This design was run with modified .lib files in place of the original ASAP7 PDK's. Gate delays, capacitances and power were changed (see the excerpt below), so these are not the results of the original ASAP7. The PDK's .lef, .gds and wire RC files are unchanged.

$ cat config.mk
export PLATFORM = asap7
export DESIGN_NAME = tmfir_sequencer
export DESIGN_NICKNAME = d
export VERILOG_FILES = /design/src/rtl/tmfir_pkg.sv /design/src/rtl/tmfir_tap_counter.sv /design/src/rtl/tmfir_sequencer.sv
export SDC_FILE = /design/constraint.sdc
export NUM_CORES = 1
export LEC_CHECK = 0
export BUFFER_PORTS_ARGS = -buffer_cell BUFx3_ASAP7_75t_R
export CAP_MARGIN = 20
export CELL_PAD_IN_SITES_DETAIL_PLACEMENT = 0
export CELL_PAD_IN_SITES_GLOBAL_PLACEMENT = 1
export CORE_MARGIN = 1.2
export CORE_UTILIZATION = 39
export CORNER = WC
export CTS_BUF_LIST = BUFx4_ASAP7_75t_R BUFx8_ASAP7_75t_R BUFx16f_ASAP7_75t_R
export DETAILED_ROUTE_END_ITERATION = 10
export PLACE_DENSITY = 0.75
export SLEW_MARGIN = 20
export SYNTH_ARGS = -nofsm -noshare
export SYNTH_HDL_FRONTEND = slang
export SYNTH_HIERARCHICAL = 1
export SYNTH_MINIMUM_KEEP_SIZE = 0
export SYNTH_SLANG_ARGS = --single-unit
export WC_NLDM_LIB_FILES = /design/modified/asap7sc7p5t_AO_RVT_SS_nldm_211120.lib /design/modified/asap7sc7p5t_INVBUF_RVT_SS_nldm_220122.lib /design/modified/asap7sc7p5t_OA_RVT_SS_nldm_211120.lib /design/modified/asap7sc7p5t_SIMPLE_RVT_SS_nldm_211120.lib /design/modified/asap7sc7p5t_SEQ_RVT_SS_nldm_220123.lib
$ cat constraint.sdc
# times in ps, capacitances in fF
create_clock -name CLK -period 913 [get_ports CLK]
set_clock_uncertainty 5 [all_clocks]
set_input_delay 0 -clock CLK [delete_from_list [all_inputs] [get_ports CLK]]
set_output_delay 0 -clock CLK [all_outputs]
set_load 0.5 [all_outputs]
$ cat src/rtl/tmfir_pkg.sv
// ============================================================================
// Module : tmfir_pkg
// Brief  : Shared types and constants for the time-multiplexed FIR sequencer.
// Rev    : 1.0  initial release
// ============================================================================
`default_nettype none

package tmfir_pkg;

    typedef enum logic [1:0] {
        IDLE  = 2'd0,
        RUN   = 2'd1,
        DRAIN = 2'd2,
        HOLD  = 2'd3
    } state_t;

    localparam int MAX_PIPE = 7;
    localparam int DRAIN_W  = 3;
    localparam int LML_MIN  = 4;

    function automatic int clog2(input int n);
        int r;
        r = 0;
        for (int i = 0; i < 31; i++) begin
            if ((1 << i) < n) r = i + 1;
        end
        return r;
    endfunction

    // Select width shared with the SRL16E delayline: never narrower than 4.
    function automatic int lml_width(input int m);
        return (clog2(m) > LML_MIN) ? clog2(m) : LML_MIN;
    endfunction

endpackage

`default_nettype wire

$ cat src/rtl/tmfir_tap_counter.sv
// ============================================================================
// Module : tmfir_tap_counter
// Brief  : Modulo-M up-counter with start (count==0) and terminal-count flags.
// Rev    : 1.0  initial release
// ============================================================================
`default_nettype none

module tmfir_tap_counter #(
    parameter int M = 16,
    parameter int W = 4
) (
    input  logic         clk,
    input  logic         rst_n,
    input  logic         i_en,
    output logic [W-1:0] o_count,
    output logic         o_start,
    output logic         o_tc
);

    localparam logic [W-1:0] c_last = W'(M - 1);

    logic [W-1:0] r_count;

    always_ff @(posedge clk or negedge rst_n) begin
        if (!rst_n) begin
            r_count <= '0;
        end else if (i_en) begin
            r_count <= (r_count == c_last) ? '0 : r_count + 1'b1;
        end
    end

    assign o_count = r_count;
    assign o_start = (r_count == '0);
    assign o_tc    = (r_count == c_last);

endmodule

`default_nettype wire

$ cat src/rtl/tmfir_sequencer.sv
// ============================================================================
// Module : tmfir_sequencer
// Brief  : Sample-accept / tap-walk / MAC-drain / result-hold control for one
//          time-multiplexed FIR channel.
// Rev    : 1.0  initial release
// ============================================================================
`default_nettype none

module tmfir_sequencer
    import tmfir_pkg::*;
#(
    parameter int M    = 16,
    parameter int LML  = lml_width(M),
    parameter int PIPE = 2
) (
    input  logic           CLK,
    input  logic           RSTN,
    input  logic           in_valid,
    output logic           in_ready,
    input  logic           out_ready,
    output logic           out_valid,
    output logic           dl_en,
    output logic [LML-1:0] dl_sel,
    output logic [LML-1:0] coef_addr,
    output logic           mac_clr,
    output logic           mac_en,
    output logic           mac_last,
    input  logic           flush,
    output logic           primed,
    output logic           busy
);

    localparam int                 c_fill_w     = clog2(M + 1);
    localparam logic [c_fill_w-1:0] c_fill_max  = c_fill_w'(M);
    localparam logic [DRAIN_W-1:0]  c_drain_last = DRAIN_W'((PIPE > 0) ? PIPE - 1 : 0);

    state_t              r_state;
    state_t              w_next;
    logic [DRAIN_W-1:0]  r_drain;
    logic [c_fill_w-1:0] r_fill;
    logic [LML-1:0]      w_tap;
    logic                w_tap_start;
    logic                w_tap_tc;
    logic                w_accept;
    logic                w_run;

    assign w_run    = (r_state == RUN);
    assign w_accept = in_valid & (r_state == IDLE);

    // The counter itself is the registered select/address; it sits at 0 outside RUN.
    tmfir_tap_counter #(
        .M (M),
        .W (LML)
    ) u_tap (
        .clk     (CLK),
        .rst_n   (RSTN),
        .i_en    (w_run),
        .o_count (w_tap),
        .o_start (w_tap_start),
        .o_tc    (w_tap_tc)
    );

    always_ff @(posedge CLK or negedge RSTN) begin
        if (!RSTN) begin
            r_state <= IDLE;
        end else begin
            r_state <= w_next;
        end
    end

    always_comb begin
        w_next = r_state;
        case (r_state)
            IDLE:    if (w_accept) w_next = RUN;
            RUN:     if (w_tap_tc) w_next = (PIPE == 0) ? HOLD : DRAIN;
            DRAIN:   if (r_drain == c_drain_last) w_next = HOLD;
            HOLD:    if (out_ready) w_next = IDLE;
            default: w_next = IDLE;
        endcase
    end

    always_comb begin
        in_ready  = (r_state == IDLE);
        dl_en     = (r_state == IDLE) & in_valid;
        mac_en    = w_run;
        mac_clr   = w_run & w_tap_start;
        mac_last  = w_run & w_tap_tc;
        out_valid = (r_state == HOLD);
        busy      = (r_state != IDLE);
        dl_sel    = w_tap;
        coef_addr = w_tap;
    end

    always_ff @(posedge CLK or negedge RSTN) begin
        if (!RSTN) begin
            r_drain <= '0;
        end else if (r_state == DRAIN) begin
            r_drain <= (r_drain == c_drain_last) ? '0 : r_drain + 1'b1;
        end else begin
            r_drain <= '0;
        end
    end

    // Flush wins over the old count but still credits a same-cycle acceptance.
    always_ff @(posedge CLK or negedge RSTN) begin
        if (!RSTN) begin
            r_fill <= '0;
        end else if (flush) begin
            r_fill <= w_accept ? c_fill_w'(1) : '0;
        end else if (w_accept && (r_fill != c_fill_max)) begin
            r_fill <= r_fill + 1'b1;
        end
    end

    assign primed = (r_fill == c_fill_max);

endmodule

`default_nettype wire

$ cat asap7_excerpts/config.mk
# From asap7/config.mk (excerpt)
# The design's config.mk overrides what is set with ?=.
export DONT_USE_CELLS          = *x1p*_ASAP7* *xp*_ASAP7*
export DONT_USE_CELLS          += SDF* ICG*
export MIN_ROUTING_LAYER       ?= M2
export MIN_CLK_ROUTING_LAYER   ?= M4
export MAX_ROUTING_LAYER       ?= M7
$ cat asap7_excerpts/tech.lef
# From asap7/lef/asap7_tech_1x_201209.lef (excerpt)
LAYER M2
  TYPE ROUTING ;
  DIRECTION HORIZONTAL ;
  WIDTH 0.018 ;
  PITCH 0.045 0.036 ;
END M2
LAYER M3
  TYPE ROUTING ;
  DIRECTION VERTICAL ;
  PITCH 0.036 ;
  WIDTH 0.018 ;
END M3
LAYER M4
  TYPE ROUTING ;
  DIRECTION HORIZONTAL ;
  PITCH 0.048 ;
  WIDTH 0.024 ;
END M4
LAYER M5
  TYPE ROUTING ;
  DIRECTION VERTICAL ;
  PITCH 0.048 ;
  WIDTH 0.024 ;
END M5
LAYER M6
  TYPE ROUTING ;
  DIRECTION HORIZONTAL ;
  PITCH 0.064 ;
  WIDTH 0.032 ;
END M6
LAYER M7
  TYPE ROUTING ;
  DIRECTION VERTICAL ;
  PITCH 0.064 ;
  WIDTH 0.032 ;
  TYPE ROUTING ;
  DIRECTION VERTICAL ;
END M7
# From asap7/lef/asap7sc7p5t_28_R_1x_220121a.lef (excerpt)
SITE asap7sc7p5t
  CLASS CORE ;
  SIZE 0.054 BY 0.270 ;
END asap7sc7p5t
$ cat asap7_excerpts/setRC.tcl
# From asap7/setRC.tcl (excerpt)
# Resistance in kohm and capacitance in fF, per um of wire. Final timing uses extracted values instead.
set_layer_rc -layer M2 -resistance 4.62311E-02 -capacitance 1.84542E-01
set_layer_rc -layer M3 -resistance 3.63251E-02 -capacitance 1.53955E-01
set_layer_rc -layer M4 -resistance 2.03083E-02 -capacitance 1.89434E-01
set_layer_rc -layer M5 -resistance 1.93005E-02 -capacitance 1.71593E-01
set_layer_rc -layer M6 -resistance 1.18619E-02 -capacitance 1.76146E-01
set_layer_rc -layer M7 -resistance 1.25311E-02 -capacitance 1.47030E-01
set_wire_rc -signal -resistance 3.23151E-02 -capacitance 1.73323E-01
set_wire_rc -clock -resistance 5.13971E-02 -capacitance 1.44549E-01
$ cat asap7_excerpts/modified/cells.lib
/* modified .lib (not the original values) */
/* An excerpt, not the whole library; the values are the modified ones that the flow read. Cells:
   for some kinds of gate, the type with the most instances after synthesis of run 1. It also covers
   part of the worst setup path after synthesis of run 1. Some of that path's arcs have their delay
   table, with only the index points near the path's slews and loads. Where several tables fit an
   arc's edges, the slowest sets its delay; tables that set no delay on this path are left out. The
   other tables are samples, cut to their first index points. Units and nominal conditions, the same
   in each file, are given once. Other cells, attributes and tables are omitted. */
/* /design/modified/asap7sc7p5t_AO_RVT_SS_nldm_211120.lib (modified) */
library (asap7sc7p5t_AO_RVT_SS_nldm_211120) {
  delay_model : table_lookup;
  capacitive_load_unit (1,ff);
  leakage_power_unit : "1pW";
  time_unit : "1ps";
  voltage_unit : "1V";
  nom_voltage : 0.63;
  lu_table_template (delay_template_7x7_x1) {
    variable_1 : input_net_transition;
    variable_2 : total_output_net_capacitance;
  }
  cell (AOI22x1_ASAP7_75t_R) {
    area : 0.1458;
    leakage_power () {
      value : 3793.29;
    }
    pin (Y) {
      direction : output;
      function : "(!A1 * !B1) + (!A1 * !B2) + (!A2 * !B1) + (!A2 * !B2)";
      max_capacitance : 46.08;
      timing () {
        related_pin : "A1";
        timing_sense : negative_unate;
        timing_type : combinational;
        cell_rise (delay_template_7x7_x1) {
          index_1 ("5, 10");
          index_2 ("0.72, 1.44, 2.88");
          values ( \
            "20.3836, 25.8629, 36.7116", \
            "22.1905, 27.5607, 38.5071" \
          );
        }
      }
    }
    pin (A1) {
      direction : input;
      capacitance : 1.19506;
    }
    pin (A2) {
      direction : input;
      capacitance : 1.35773;
    }
    pin (B1) {
      direction : input;
      capacitance : 1.09036;
    }
    pin (B2) {
      direction : input;
      capacitance : 1.2564;
    }
  }
}
/* /design/modified/asap7sc7p5t_INVBUF_RVT_SS_nldm_220122.lib (modified) */
library (asap7sc7p5t_INVBUF_RVT_SS_nldm_211120) {
  lu_table_template (delay_template_7x7_x1) {
    variable_1 : input_net_transition;
    variable_2 : total_output_net_capacitance;
  }
  cell (BUFx2_ASAP7_75t_R) {
    area : 0.0729;
    leakage_power () {
      value : 2885.43;
    }
    pin (Y) {
      direction : output;
      function : "A";
      max_capacitance : 92.16;
    }
    pin (A) {
      direction : input;
      capacitance : 0.511565;
    }
  }
  cell (BUFx6f_ASAP7_75t_R) {
    area : 0.1458;
    pin (Y) {
      direction : output;
      function : "A";
      max_capacitance : 184.32;
      timing () {
        related_pin : "A";
        timing_sense : positive_unate;
        timing_type : combinational;
        cell_fall (delay_template_7x7_x1) {
          index_1 ("40, 80, 160");
          index_2 ("2.88, 5.76, 11.52, 23.04");
          values ( \
            "55.3176, 60.5991, 69.3039, 84.7411", \
            "71.0221, 76.7007, 85.9249, 101.718", \
            "91.7389, 98.013, 107.878, 124.306" \
          );
        }
      }
    }
    pin (A) {
      direction : input;
      capacitance : 1.13043;
    }
  }
  cell (INVx1_ASAP7_75t_R) {
    area : 0.04374;
    leakage_power () {
      value : 1089.02;
    }
    pin (Y) {
      direction : output;
      function : "!A";
      max_capacitance : 46.08;
    }
    pin (A) {
      direction : input;
      capacitance : 0.775546;
    }
  }
  cell (INVx2_ASAP7_75t_R) {
    area : 0.05832;
    pin (Y) {
      direction : output;
      function : "!A";
      max_capacitance : 92.16;
      timing () {
        related_pin : "A";
        timing_sense : negative_unate;
        timing_type : combinational;
        cell_rise (delay_template_7x7_x1) {
          index_1 ("10, 20, 40");
          index_2 ("2.88, 5.76");
          values ( \
            "28.1041, 44.7231", \
            "34.7058, 51.317", \
            "46.6168, 64.7345" \
          );
        }
        cell_fall (delay_template_7x7_x1) {
          index_1 ("20, 40, 80");
          index_2 ("1.44, 2.88");
          values ( \
            "22.6775, 30.0647", \
            "30.5863, 40.8704", \
            "41.2892, 55.9033" \
          );
        }
      }
    }
    pin (A) {
      direction : input;
      capacitance : 1.48654;
    }
  }
}
/* /design/modified/asap7sc7p5t_OA_RVT_SS_nldm_211120.lib (modified) */
library (asap7sc7p5t_OA_RVT_SS_nldm_211120) {
  lu_table_template (delay_template_7x7_x1) {
    variable_1 : input_net_transition;
    variable_2 : total_output_net_capacitance;
  }
  power_lut_template (power_template_7x7_x1) {
    variable_1 : input_transition_time;
    variable_2 : total_output_net_capacitance;
  }
  cell (OAI21x1_ASAP7_75t_R) {
    area : 0.11664;
    leakage_power () {
      value : 2520.16;
    }
    pin (Y) {
      direction : output;
      function : "(!A1 * !A2) + (!B)";
      max_capacitance : 46.08;
      timing () {
        related_pin : "A1";
        timing_sense : negative_unate;
        timing_type : combinational;
        cell_rise (delay_template_7x7_x1) {
          index_1 ("5, 10");
          index_2 ("0.72, 1.44");
          values ( \
            "19.6457, 25.7248", \
            "21.4798, 27.53" \
          );
        }
      }
      internal_power () {
        related_pin : "B";
        when : "(!A1 * A2)";
        rise_power (power_template_7x7_x1) {
          index_1 ("5, 10, 20");
          index_2 ("0.72, 1.44, 2.88");
          values ( \
            "0.317582, 0.321555, 0.325042", \
            "0.311937, 0.315902, 0.321524", \
            "0.304324, 0.309665, 0.313412" \
          );
        }
      }
    }
    pin (A1) {
      direction : input;
      capacitance : 1.37784;
    }
    pin (A2) {
      direction : input;
      capacitance : 1.17165;
    }
    pin (B) {
      direction : input;
      capacitance : 1.56453;
    }
  }
}
/* /design/modified/asap7sc7p5t_SIMPLE_RVT_SS_nldm_211120.lib (modified) */
library (asap7sc7p5t_SIMPLE_RVT_SS_nldm_211120) {
  lu_table_template (delay_template_7x7_x1) {
    variable_1 : input_net_transition;
    variable_2 : total_output_net_capacitance;
  }
  power_lut_template (power_template_7x7_x1) {
    variable_1 : input_transition_time;
    variable_2 : total_output_net_capacitance;
  }
  cell (AND2x2_ASAP7_75t_R) {
    area : 0.08748;
    pin (Y) {
      direction : output;
      function : "(A * B)";
      max_capacitance : 92.16;
      timing () {
        related_pin : "B";
        timing_sense : positive_unate;
        timing_type : combinational;
        cell_rise (delay_template_7x7_x1) {
          index_1 ("20, 40, 80");
          index_2 ("1.44, 2.88, 5.76, 11.52");
          values ( \
            "51.9226, 60.8757, 76.6995, 106.514", \
            "61.8641, 70.7807, 86.5698, 116.37", \
            "76.4224, 85.6022, 101.694, 131.625" \
          );
        }
      }
    }
    pin (A) {
      direction : input;
      capacitance : 0.55042;
    }
    pin (B) {
      direction : input;
      capacitance : 0.603177;
    }
  }
  cell (AND3x1_ASAP7_75t_R) {
    area : 0.08748;
    leakage_power () {
      value : 3437.78;
    }
    pin (Y) {
      direction : output;
      function : "(A * B * C)";
      max_capacitance : 46.08;
    }
    pin (A) {
      direction : input;
      capacitance : 0.674862;
    }
    pin (B) {
      direction : input;
      capacitance : 0.628694;
    }
    pin (C) {
      direction : input;
      capacitance : 0.627722;
    }
  }
  cell (NAND2x1_ASAP7_75t_R) {
    area : 0.08748;
    leakage_power () {
      value : 2570.15;
    }
    pin (Y) {
      direction : output;
      function : "(!A) + (!B)";
      max_capacitance : 46.08;
      timing () {
        related_pin : "A";
        timing_sense : negative_unate;
        timing_type : combinational;
        cell_rise (delay_template_7x7_x1) {
          index_1 ("5, 10");
          index_2 ("0.72, 1.44, 2.88");
          values ( \
            "19.927, 26.2456, 38.6165", \
            "22.1158, 28.4886, 40.9109" \
          );
        }
      }
    }
    pin (A) {
      direction : input;
      capacitance : 1.00814;
    }
    pin (B) {
      direction : input;
      capacitance : 1.00764;
    }
  }
  cell (NOR2x1_ASAP7_75t_R) {
    area : 0.08748;
    leakage_power () {
      value : 2975.57;
    }
    pin (Y) {
      direction : output;
      function : "(!A * !B)";
      max_capacitance : 46.08;
      timing () {
        related_pin : "A";
        timing_sense : negative_unate;
        timing_type : combinational;
        cell_rise (delay_template_7x7_x1) {
          index_1 ("5, 10");
          index_2 ("0.72, 1.44");
          values ( \
            "18.407, 24.5451", \
            "20.5614, 26.745" \
          );
        }
      }
    }
    pin (A) {
      direction : input;
      capacitance : 1.11884;
    }
    pin (B) {
      direction : input;
      capacitance : 1.13723;
    }
  }
  cell (OR3x1_ASAP7_75t_R) {
    area : 0.08748;
    leakage_power () {
      value : 1814.63;
    }
    pin (Y) {
      direction : output;
      function : "(A) + (B) + (C)";
      max_capacitance : 46.08;
      internal_power () {
        related_pin : "C";
        rise_power (power_template_7x7_x1) {
          index_1 ("5, 10, 20");
          index_2 ("0.72, 1.44, 2.88");
          values ( \
            "0.107885, 0.111754, 0.114807", \
            "0.105728, 0.109599, 0.112857", \
            "0.10044, 0.103698, 0.107133" \
          );
        }
      }
    }
    pin (A) {
      direction : input;
      capacitance : 0.626064;
    }
    pin (B) {
      direction : input;
      capacitance : 0.582429;
    }
    pin (C) {
      direction : input;
      capacitance : 0.583023;
    }
  }
  cell (OR4x1_ASAP7_75t_R) {
    area : 0.10206;
    pin (Y) {
      direction : output;
      function : "(A) + (B) + (C) + (D)";
      max_capacitance : 46.08;
      timing () {
        related_pin : "D";
        timing_sense : positive_unate;
        timing_type : combinational;
        cell_fall (delay_template_7x7_x1) {
          index_1 ("20, 40, 80");
          index_2 ("1.44, 2.88");
          values ( \
            "77.907, 89.8192", \
            "81.6762, 93.5791", \
            "88.2402, 100.186" \
          );
        }
      }
    }
    pin (A) {
      direction : input;
      capacitance : 0.631546;
    }
    pin (B) {
      direction : input;
      capacitance : 0.581263;
    }
    pin (C) {
      direction : input;
      capacitance : 0.576672;
    }
    pin (D) {
      direction : input;
      capacitance : 0.598438;
    }
  }
  cell (TIEHIx1_ASAP7_75t_R) {
    area : 0.04374;
    leakage_power () {
      value : 2.93415;
    }
    pin (H) {
      direction : output;
      function : "1";
    }
  }
  cell (XNOR2x1_ASAP7_75t_R) {
    area : 0.17496;
    leakage_power () {
      value : 5517.23;
    }
    pin (Y) {
      direction : output;
      function : "(A * B) + (!A * !B)";
      max_capacitance : 46.08;
      timing () {
        related_pin : "B";
        timing_sense : negative_unate;
        timing_type : combinational;
        when : "!A";
        cell_rise (delay_template_7x7_x1) {
          index_1 ("10, 20, 40");
          index_2 ("0.72, 1.44");
          values ( \
            "27.7921, 35.9643", \
            "32.2017, 40.3742", \
            "39.2383, 48.6585" \
          );
        }
      }
    }
    pin (A) {
      direction : input;
      capacitance : 1.53241;
    }
    pin (B) {
      direction : input;
      capacitance : 1.54211;
    }
  }
}
/* /design/modified/asap7sc7p5t_SEQ_RVT_SS_nldm_220123.lib (modified) */
library (asap7sc7p5t_SEQ_RVT_SS_nldm_220123) {
  lu_table_template (delay_template_7x7) {
    variable_1 : input_net_transition;
    variable_2 : total_output_net_capacitance;
  }
  power_lut_template (passive_power_template_7x1) {
    variable_1 : input_transition_time;
  }
  cell (DFFASRHQNx1_ASAP7_75t_R) {
    area : 0.37908;
    leakage_power () {
      value : 4765.22;
    }
    pin (QN) {
      direction : output;
      function : "IQN";
      max_capacitance : 46.08;
      timing () {
        related_pin : "CLK";
        timing_sense : non_unate;
        timing_type : rising_edge;
        cell_fall (delay_template_7x7) {
          index_1 ("5, 10");
          index_2 ("0.72, 1.44");
          values ( \
            "131.766, 147.105", \
            "134.771, 150.145" \
          );
        }
      }
    }
    pin (CLK) {
      direction : input;
      capacitance : 0.581536;
      internal_power () {
        when : "(!D * !RESETN * !SETN * !QN)";
        rise_power (passive_power_template_7x1) {
          index_1 ("5, 10, 20");
          values ( \
            "0.282316, 0.280226, 0.276914" \
          );
        }
      }
    }
    pin (D) {
      direction : input;
      capacitance : 0.707267;
    }
    pin (RESETN) {
      direction : input;
      capacitance : 0.943394;
    }
    pin (SETN) {
      direction : input;
      capacitance : 1.37539;
    }
    ff (IQN,IQNN) {
      clear : "!SETN";
      clocked_on : "CLK";
      next_state : "!D";
      preset : "!RESETN";
    }
  }
}
(results with the modified .lib)
### Use of the excerpt's cells after synthesis of run 1

Cells by type
* DFFASRHQNx1: count 14, area of all instances 5.307 um^2
* INVx1: count 8, area of all instances 0.350 um^2
* OR3x1: count 7, area of all instances 0.612 um^2
* INVx2: count 7, area of all instances 0.408 um^2
* AND3x1: count 6, area of all instances 0.525 um^2
* OAI21x1: count 5, area of all instances 0.583 um^2
* BUFx2: count 5, area of all instances 0.364 um^2
* XNOR2x1: count 3, area of all instances 0.525 um^2
* AND2x2: count 3, area of all instances 0.262 um^2
* NAND2x1: count 3, area of all instances 0.262 um^2
* BUFx6f: count 2, area of all instances 0.292 um^2
* OR4x1: count 2, area of all instances 0.204 um^2
* NOR2x1: count 2, area of all instances 0.175 um^2
* TIEHIx1: count 2, area of all instances 0.087 um^2
* AOI22x1: count 1, area of all instances 0.146 um^2
* types not in the excerpt (8): count 12, area of all instances 1.487 um^2
* all cells: count 82, area of all instances 11.591 um^2

### Cell delays on the worst setup path before layout of run 1

Ideal clock, no wire load.

* path type: reg-to-reg
* clock arrival at the launching flip-flop: 0.0 ps

Arcs
* DFFASRHQNx1: timing arc CLK->QN, edges rise->fall, slew at the input 0.0 ps, output load 1.13 fF, cell delay 137.5 ps, output arrival 137.5 ps
* BUFx6f: timing arc A->Y, edges fall->fall, slew at the input 66.6 ps, output load 9.81 fF, cell delay 77.7 ps, output arrival 215.1 ps
* INVx2: timing arc A->Y, edges fall->rise, slew at the input 39.5 ps, output load 3.55 fF, cell delay 50.5 ps, output arrival 265.6 ps
* AND2x2: timing arc B->Y, edges rise->rise, slew at the input 61.3 ps, output load 3.57 fF, cell delay 82.5 ps, output arrival 348.1 ps
* INVx2: timing arc A->Y, edges rise->fall, slew at the input 54.0 ps, output load 1.18 fF, cell delay 32.2 ps, output arrival 380.3 ps
* OR4x1: timing arc D->Y, edges fall->fall, slew at the input 33.1 ps, output load 1.54 fF, cell delay 81.2 ps, output arrival 461.5 ps
* XNOR2x1: timing arc B->Y, edges fall->rise, slew at the input 39.7 ps, output load 0.71 fF, cell delay 39.0 ps, output arrival 500.5 ps

* arrival: 500.5 ps
* data required time: 834.9 ps
* path slack: 334.4 ps

(results with the modified .lib)
==> impl_metrics.yaml, run 1 <==
floorplanning:
  die_x_um: 7.85
  io_pins: 21
  start_util: 0.418
  rows: 19
  die_height_um: 7.85
  core_um2: 27.7
  die-area_um2: 61.6
yosys:
  netlist_area_um2: 11.6
  postSynthCellCount: 82
  yosys.area_share.adder: 0
  yosysTopAreaCell: "DFFASRHQNx1"
  ys_types: 23
  synth_comb_area_leader: "simple AND/OR/NAND/NOR gates"
  synth_compound_area_frac: 0.107
  yosys.area_share.simple: 0.247
  synth_area_leaders: "DFFASRHQNx1 (46%), OR3x1 (5.3%), OAI21x1 (5.0%), AND3x1 (4.5%), XNOR2x1 (4.5%)"
  syn_avg_cell_area_um2: 0.141
  ys_seq_area_frac: 0.458
  yosysWarnings: 33
  synth_xor_area_frac: 0.0591
  ys_ff_latch: 14
  synthDominantCellAreaShare: 0.458
worst_setup_path:
  crit_path_max_fanout: 7
  crit_family: "buffers and inverters"
  crit_buf_inv: 4
  slowest_delay_ps: 208
  path_common_cell: "BUFx2"
  rr_worst_depth: 7
  critPathCaptureType: "flip-flop"
  worst_setup_path_start_kind: "flip-flop"
  path_class: "flip-flop to flip-flop"
  worst-endpoint-arrival_ps: 766
  cp.required_ps: 991
  crit_chain: "BUFx2, NAND3x2, INVx2, OR3x1, BUFx2, OAI21x1, BUFx2"
  cp.depth: 7
  critPathSlowestCell: "DFFASRHQNx1"
cells_and_area:
  multi_input_area_um2: 4.78
  regArea_um2: 5.31
  synthToLayoutAreaGrowth_pct: 35.0
  drive_gt1_frac: 0.435
  nets: 131
  n_fill_cell: 165
  n_antenna_cell: 0
global_route:
  grt_max_degree: 15
  grt_first_pass_wirelength_um: 348
  grt-ovfl-total: 0
  first_global_vias: 823
  grt_usage: 0.0445
power:
  clock_power_share: 0.134
  peakVddDrop_mv: 1.98
  comb_power_share: 0.499
  p_sw_uw: 27.6
  power_density_mw_per_mm2: 5060
  leakagePower_nw: 257
  swShare: 0.349
  internal_power_uw: 51.2
  seqPwrFrac: 0.367
routing:
  viasPerCell: 5.06
  drtIter0Drc: 4
  vias: 820
  wl_um: 191
  first_pass_iters: 2
  drt.antenna.violating_nets: 0
  drc: 0
  wire_per_inst_um: 1.18
timing:
  setup_viol: 0
  period_share: 0.754
  fin_crit_ps: 688
  clock.fmax_ghz: 1.45
  finalSetupTns_ps: 0
  drv_slew: 0
  rsz0062_at_grt: "false"
  fin_hold_ws_ps: 7.13
  relSlewSlack: 0.374
  worstMarginPinSlew_ps: 200
  final_hold_viol_count: 0
  final.setup.worst_slack_ps: 225
run:
  drv_cap: 0
clock_network:
  cts_hold_buf: 12
  tritoncts: "built"
  cts_resized: 0
  numCtsBuffers: 3
  cts_buffer_depth: 2
  clkLatencyLatePin_ps: 116
  clock-sinks: 14
  cts.clk_slew.worst_paths_ps: 46
  postCtsSetupBuffers: 0
  htreeDepth: 1
  root_buffer: "BUFx4"
placed_design:
  placement.io_buffers: 20
  pre_cts_ws_ps: 275
  hpwl_um: 152
  place.gp.congestion: 0.463
status:
  outcome: "finished clean"
hold_path:
  min_path_cells: 5
  hp-class: "primary input to flip-flop"
[power by group through the flow]
stage	Sequential [mW]	Clock, mW	Combinational [mW]
final	0.0290	0.0106	0.0395
after global routing	0.0296	0.0115	0.0418
after CTS	0.0290	0.0109	0.0399
after detailed placement	0.0295	0	0.0378
after global placement	0.0295	0	0.0378
after floorplan	0.0274	0	0.0291
[cell usage in the layout (no fill, tap or decap)]
cell type	count
NAND2x1	3
INVx1	8
NAND3x2	1
AO21x1	1
OAI21x1	5
XNOR2x2	1
OR3x1	7
AND4x1	3
AND5x1	1
OR4x1	2
BUFx3	20
TIEHIx1	14
OR3x2	1
AND3x1	6
OA211x2	1
AOI22x1	1
NOR2x1	2
BUFx2	14
DFFASRHQNx1	14
AND2x2	3
INVx2	7
BUFx4	3
OA21x2	3
XNOR2x1	3
[Yosys cell counts]
master / count
DFFASRHQNx1: 14
INVx1: 8
INVx2: 7
OR3x1: 7
AND3x1: 6
BUFx2: 5
OAI21x1: 5
AND2x2: 3
AND4x1: 3
NAND2x1: 3
OA21x2: 3
XNOR2x1: 3
BUFx6f: 2
NOR2x1: 2
OR4x1: 2
TIEHIx1: 2
AND5x1: 1
AO21x1: 1
AOI22x1: 1
NAND3x2: 1
OA211x2: 1
OR3x2: 1
XNOR2x2: 1
[flip-flops by register name (all words and copies together) (netlist names)]
register / count
u_tap/o_count: 4
r_state: 2
r_drain: 3
r_fill: 5
[final timing paths]
check / slack (ps) / start / to
worst max-delay path: 225 / r_state[0] / r_fill[0]
worst min-delay path: 7 / out_ready / r_state[1]
worst max register to register: 225 / r_state[0] / r_fill[0]
worst min register to register: 196 / r_fill[3] / r_fill[3]
max in group asynchronous: 815 / RSTN / r_fill[3]
min in group asynchronous: 25 / RSTN / r_state[1]
[stage by stage]
step                std cells  total power, mW   util  area [um^2]
finish                    162           0.0791  0.565         15.6
detailed placement        147           0.0674  0.522         14.5
floorplan                  94           0.0565      -         12.1
global placement          147           0.0673  0.522         14.5
global route              162           0.0829  0.565         15.6
CTS                       162           0.0798  0.565         15.6
[cell families (layout without fill, tap and decap cells)]
logic type / count (synthesis) / in the layout
simple gates: 29 / 29
buf+inv: 22 / 52
flops: 14 / 14
compound gates: 11 / 11
xor+xnor: 4 / 4
other cells: 2 / 14
[final cells by class]
cell class,count,share of cell area
Sequential cell,14,0.339
Multi-Input combinational cell,44,0.306
Timing Repair Buffer,34,0.177
Tap cell,38,0.0708
Inverter,15,0.0485
Tie cell,14,0.0391
Clock buffer,3,0.0196
[worst min-delay path, stage by stage]
cell and delay, ps:
BUFx2 30, BUFx3 39, BUFx2 44, AOI22x1 16
BUFx2 45
[per-layer routing]
metal / global-route usage / wire length, um / share of wire
M3: 0.0781 / 84 / 0.44
M6: 0 / 0 / 0
M2: 0.0947 / 73 / 0.38
M4: 0.0220 / 21 / 0.11
M7: 0 / 0 / 0
M5: 0.0268 / 11 / 0.058
Note: power is estimated with default switching activity, not from simulation.
==> run 2: changes to the inputs <==
--- a/config.mk
+++ b/config.mk
@@ -10,7 +10,7 @@
 export CELL_PAD_IN_SITES_DETAIL_PLACEMENT = 0
 export CELL_PAD_IN_SITES_GLOBAL_PLACEMENT = 1
 export CORE_MARGIN = 1.2
-export CORE_UTILIZATION = 39
+export CORE_UTILIZATION = 37
 export CORNER = WC
 export CTS_BUF_LIST = BUFx4_ASAP7_75t_R BUFx8_ASAP7_75t_R BUFx16f_ASAP7_75t_R
 export DETAILED_ROUTE_END_ITERATION = 10
==> constraint.sdc (replaced) <==
# times in ps, capacitances in fF
create_clock -name CLK -period 590 [get_ports CLK]
set_clock_uncertainty 5 [all_clocks]
set_input_delay 0 -clock CLK [delete_from_list [all_inputs] [get_ports CLK]]
set_output_delay 0 -clock CLK [all_outputs]
set_load 0.5 [all_outputs]
(results with the modified .lib)
==> run 2 against run 1 <==
  * Maximum frequency is 21% higher
  * Final cell count increased by 7.4%
  * Die area up 3.8%
  * Worst hold slack worse by 4.8 ps
  * Combinational power is 86% higher
  * Sequential share of layout area down 1.8 points
  * Worst setup slack got worse by 200 ps
  * Via count increased by 8.0%
  * Largest power group unchanged
==> impl_metrics.yaml, run 2 (same netlist as run 1, synthesis figures left out) <==
timing:
  period_share: 0.964
  clock.fmax_ghz: 1.76
  worstMarginPinSlew_ps: 184
  finalSetupTns_ps: 0
  final_hold_viol_count: 0
  setup_viol: 0
  fin_crit_ps: 569
  rsz0062_at_grt: "false"
  drv_slew: 0
  fin_hold_ws_ps: 2.33
  relSlewSlack: 0.424
status:
  outcome: "finished clean"
placed_design:
  hpwl_um: 167
  place_area_um2: 15.1
  placement.io_buffers: 20
  dpl.cell_count: 156
  place.gp.congestion: 0.478
run:
  drv_cap: 0
power:
  p_total_uw: 130
  power_density_mw_per_mm2: 7870
  peakVddDrop_mv: 3.17
  leakagePower_nw: 279
cells_and_area:
  regMostFlops: "r_fill"
  design_area_um2: 16.5
  synthToLayoutAreaGrowth_pct: 42.4
  n_fill_cell: 187
  layout_commonest_cell: "BUFx2"
  n_antenna_cell: 0
  largest_reg_flops: 5
  final_cell_mix: "BUFx2 (23), BUFx3 (20), DFFASRHQNx1 (14), TIEHIx1 (14), INVx1 (8)"
  drive_gt1_frac: 0.478
  stdcell_count: 174
  nets: 141
clock_network:
  clkLatencyLatePin_ps: 115
  root_buffer: "BUFx4"
  cts.clk_slew.worst_paths_ps: 44
  cts_resized: 0
  htreeDepth: 1
  tritoncts: "built"
  numCtsBuffers: 3
  cts_buffer_depth: 2
  clock-sinks: 14
worst_setup_path:
  cp.required_ps: 661
  worst_setup_path_start_kind: "flip-flop"
  path_class: "flip-flop to flip-flop"
  crit_path_max_fanout: 8
  critPathCaptureType: "flip-flop"
  worst-endpoint-arrival_ps: 640
floorplanning:
  core_um2: 29.7
  die_height_um: 8.00
  start_util: 0.390
  io_pins: 21
  rows: 20
  die-area_um2: 64.0
  die_x_um: 8.00
global_route:
  grt_max_degree: 15
  first_global_vias: 838
  grt-ovfl-total: 0
  grt_usage: 0.0440
  grt_first_pass_wirelength_um: 369
routing:
  viasPerCell: 5.09
  wl_um: 212
  vias: 886
  drc: 0
  wl_m3_um: 95
  wl_m4_um: 20
  wire_per_inst_um: 1.22
  route.layer.m2.wl_um: 78
  first_pass_iters: 2
  drtIter0Drc: 24
  highest_layer: "M5"
  drt.antenna.violating_nets: 0
hold_path:
  hp-class: "primary input to flip-flop"
run 2: changes by cell type in the layout (fill, tap and decap cells not counted):
cell / previous run / this run
BUFx2: 14 / 23
BUFx6f: 0 / 1
run 2: cell type report:
type | instances | area (um^2) | area share
clock buffers | 3 | 0.306 | 0.0186
inverters | 15 | 0.758 | 0.0459
multi-input cells | 44 | 4.78 | 0.290
flip-flops and latches | 14 | 5.31 | 0.322
well taps | 40 | 1.17 | 0.0707
tie cells | 14 | 0.612 | 0.0371
repair buffers | 44 | 3.57 | 0.216
run 2: critical path, cell delays in order (launching register included):
cell and delay (ps):
DFFASRHQNx1 192, BUFx6f 87, NAND3x2 58, INVx2 44, OR3x1 69, OAI21x1 21, BUFx2 53
run 2: power by group:
part           switching [mW]  leakage, nW  internal (mW)
sequential            0.00550         35.3         0.0345
clock                 0.00766         7.57        0.00858
combinational          0.0316          236         0.0418
run 2: through the flow:
step / util / worst slack (ps)
2_1_floorplan: - / 11.4
3_3_place_gp: 0.508 / 32.1
3_5_place_dp: 0.508 / 28.1
4_1_cts: 0.548 / 9.95
5_1_grt: 0.555 / 2.09
6_report: 0.555 / 21.4
run 2: path summary, 6_finish.rpt:
check / from / end / slack (ps) / depth (start not counted)
max: r_state[0] / r_fill[0] / 21 / 6
min: flush / r_fill[1] / 2 / 4
max reg2reg: r_state[0] / r_fill[0] / 21 / 6
min reg2reg: r_drain[2] / r_drain[2] / 200 / 2
max in group asynchronous: RSTN / r_fill[4] / 490 / 5
min in group asynchronous: RSTN / r_state[0] / 27 / 5
run 2: routing by layer:
layer | vias up | global-route usage
M5 | 0 | 0.0311
M3 | 52 | 0.0773
M7 | - | 0
M6 | 0 | 0
M2 | 473 | 0.0934
M4 | 14 | 0.0161
M1 | 347 | -
run 2: what timing repair did:
action / CTS / global route
hold buffers: 12 / 0
setup buffers: 0 / 3
hold endpoints to repair: 21 / 0
endpoints found under the setup margin: 0 / 2
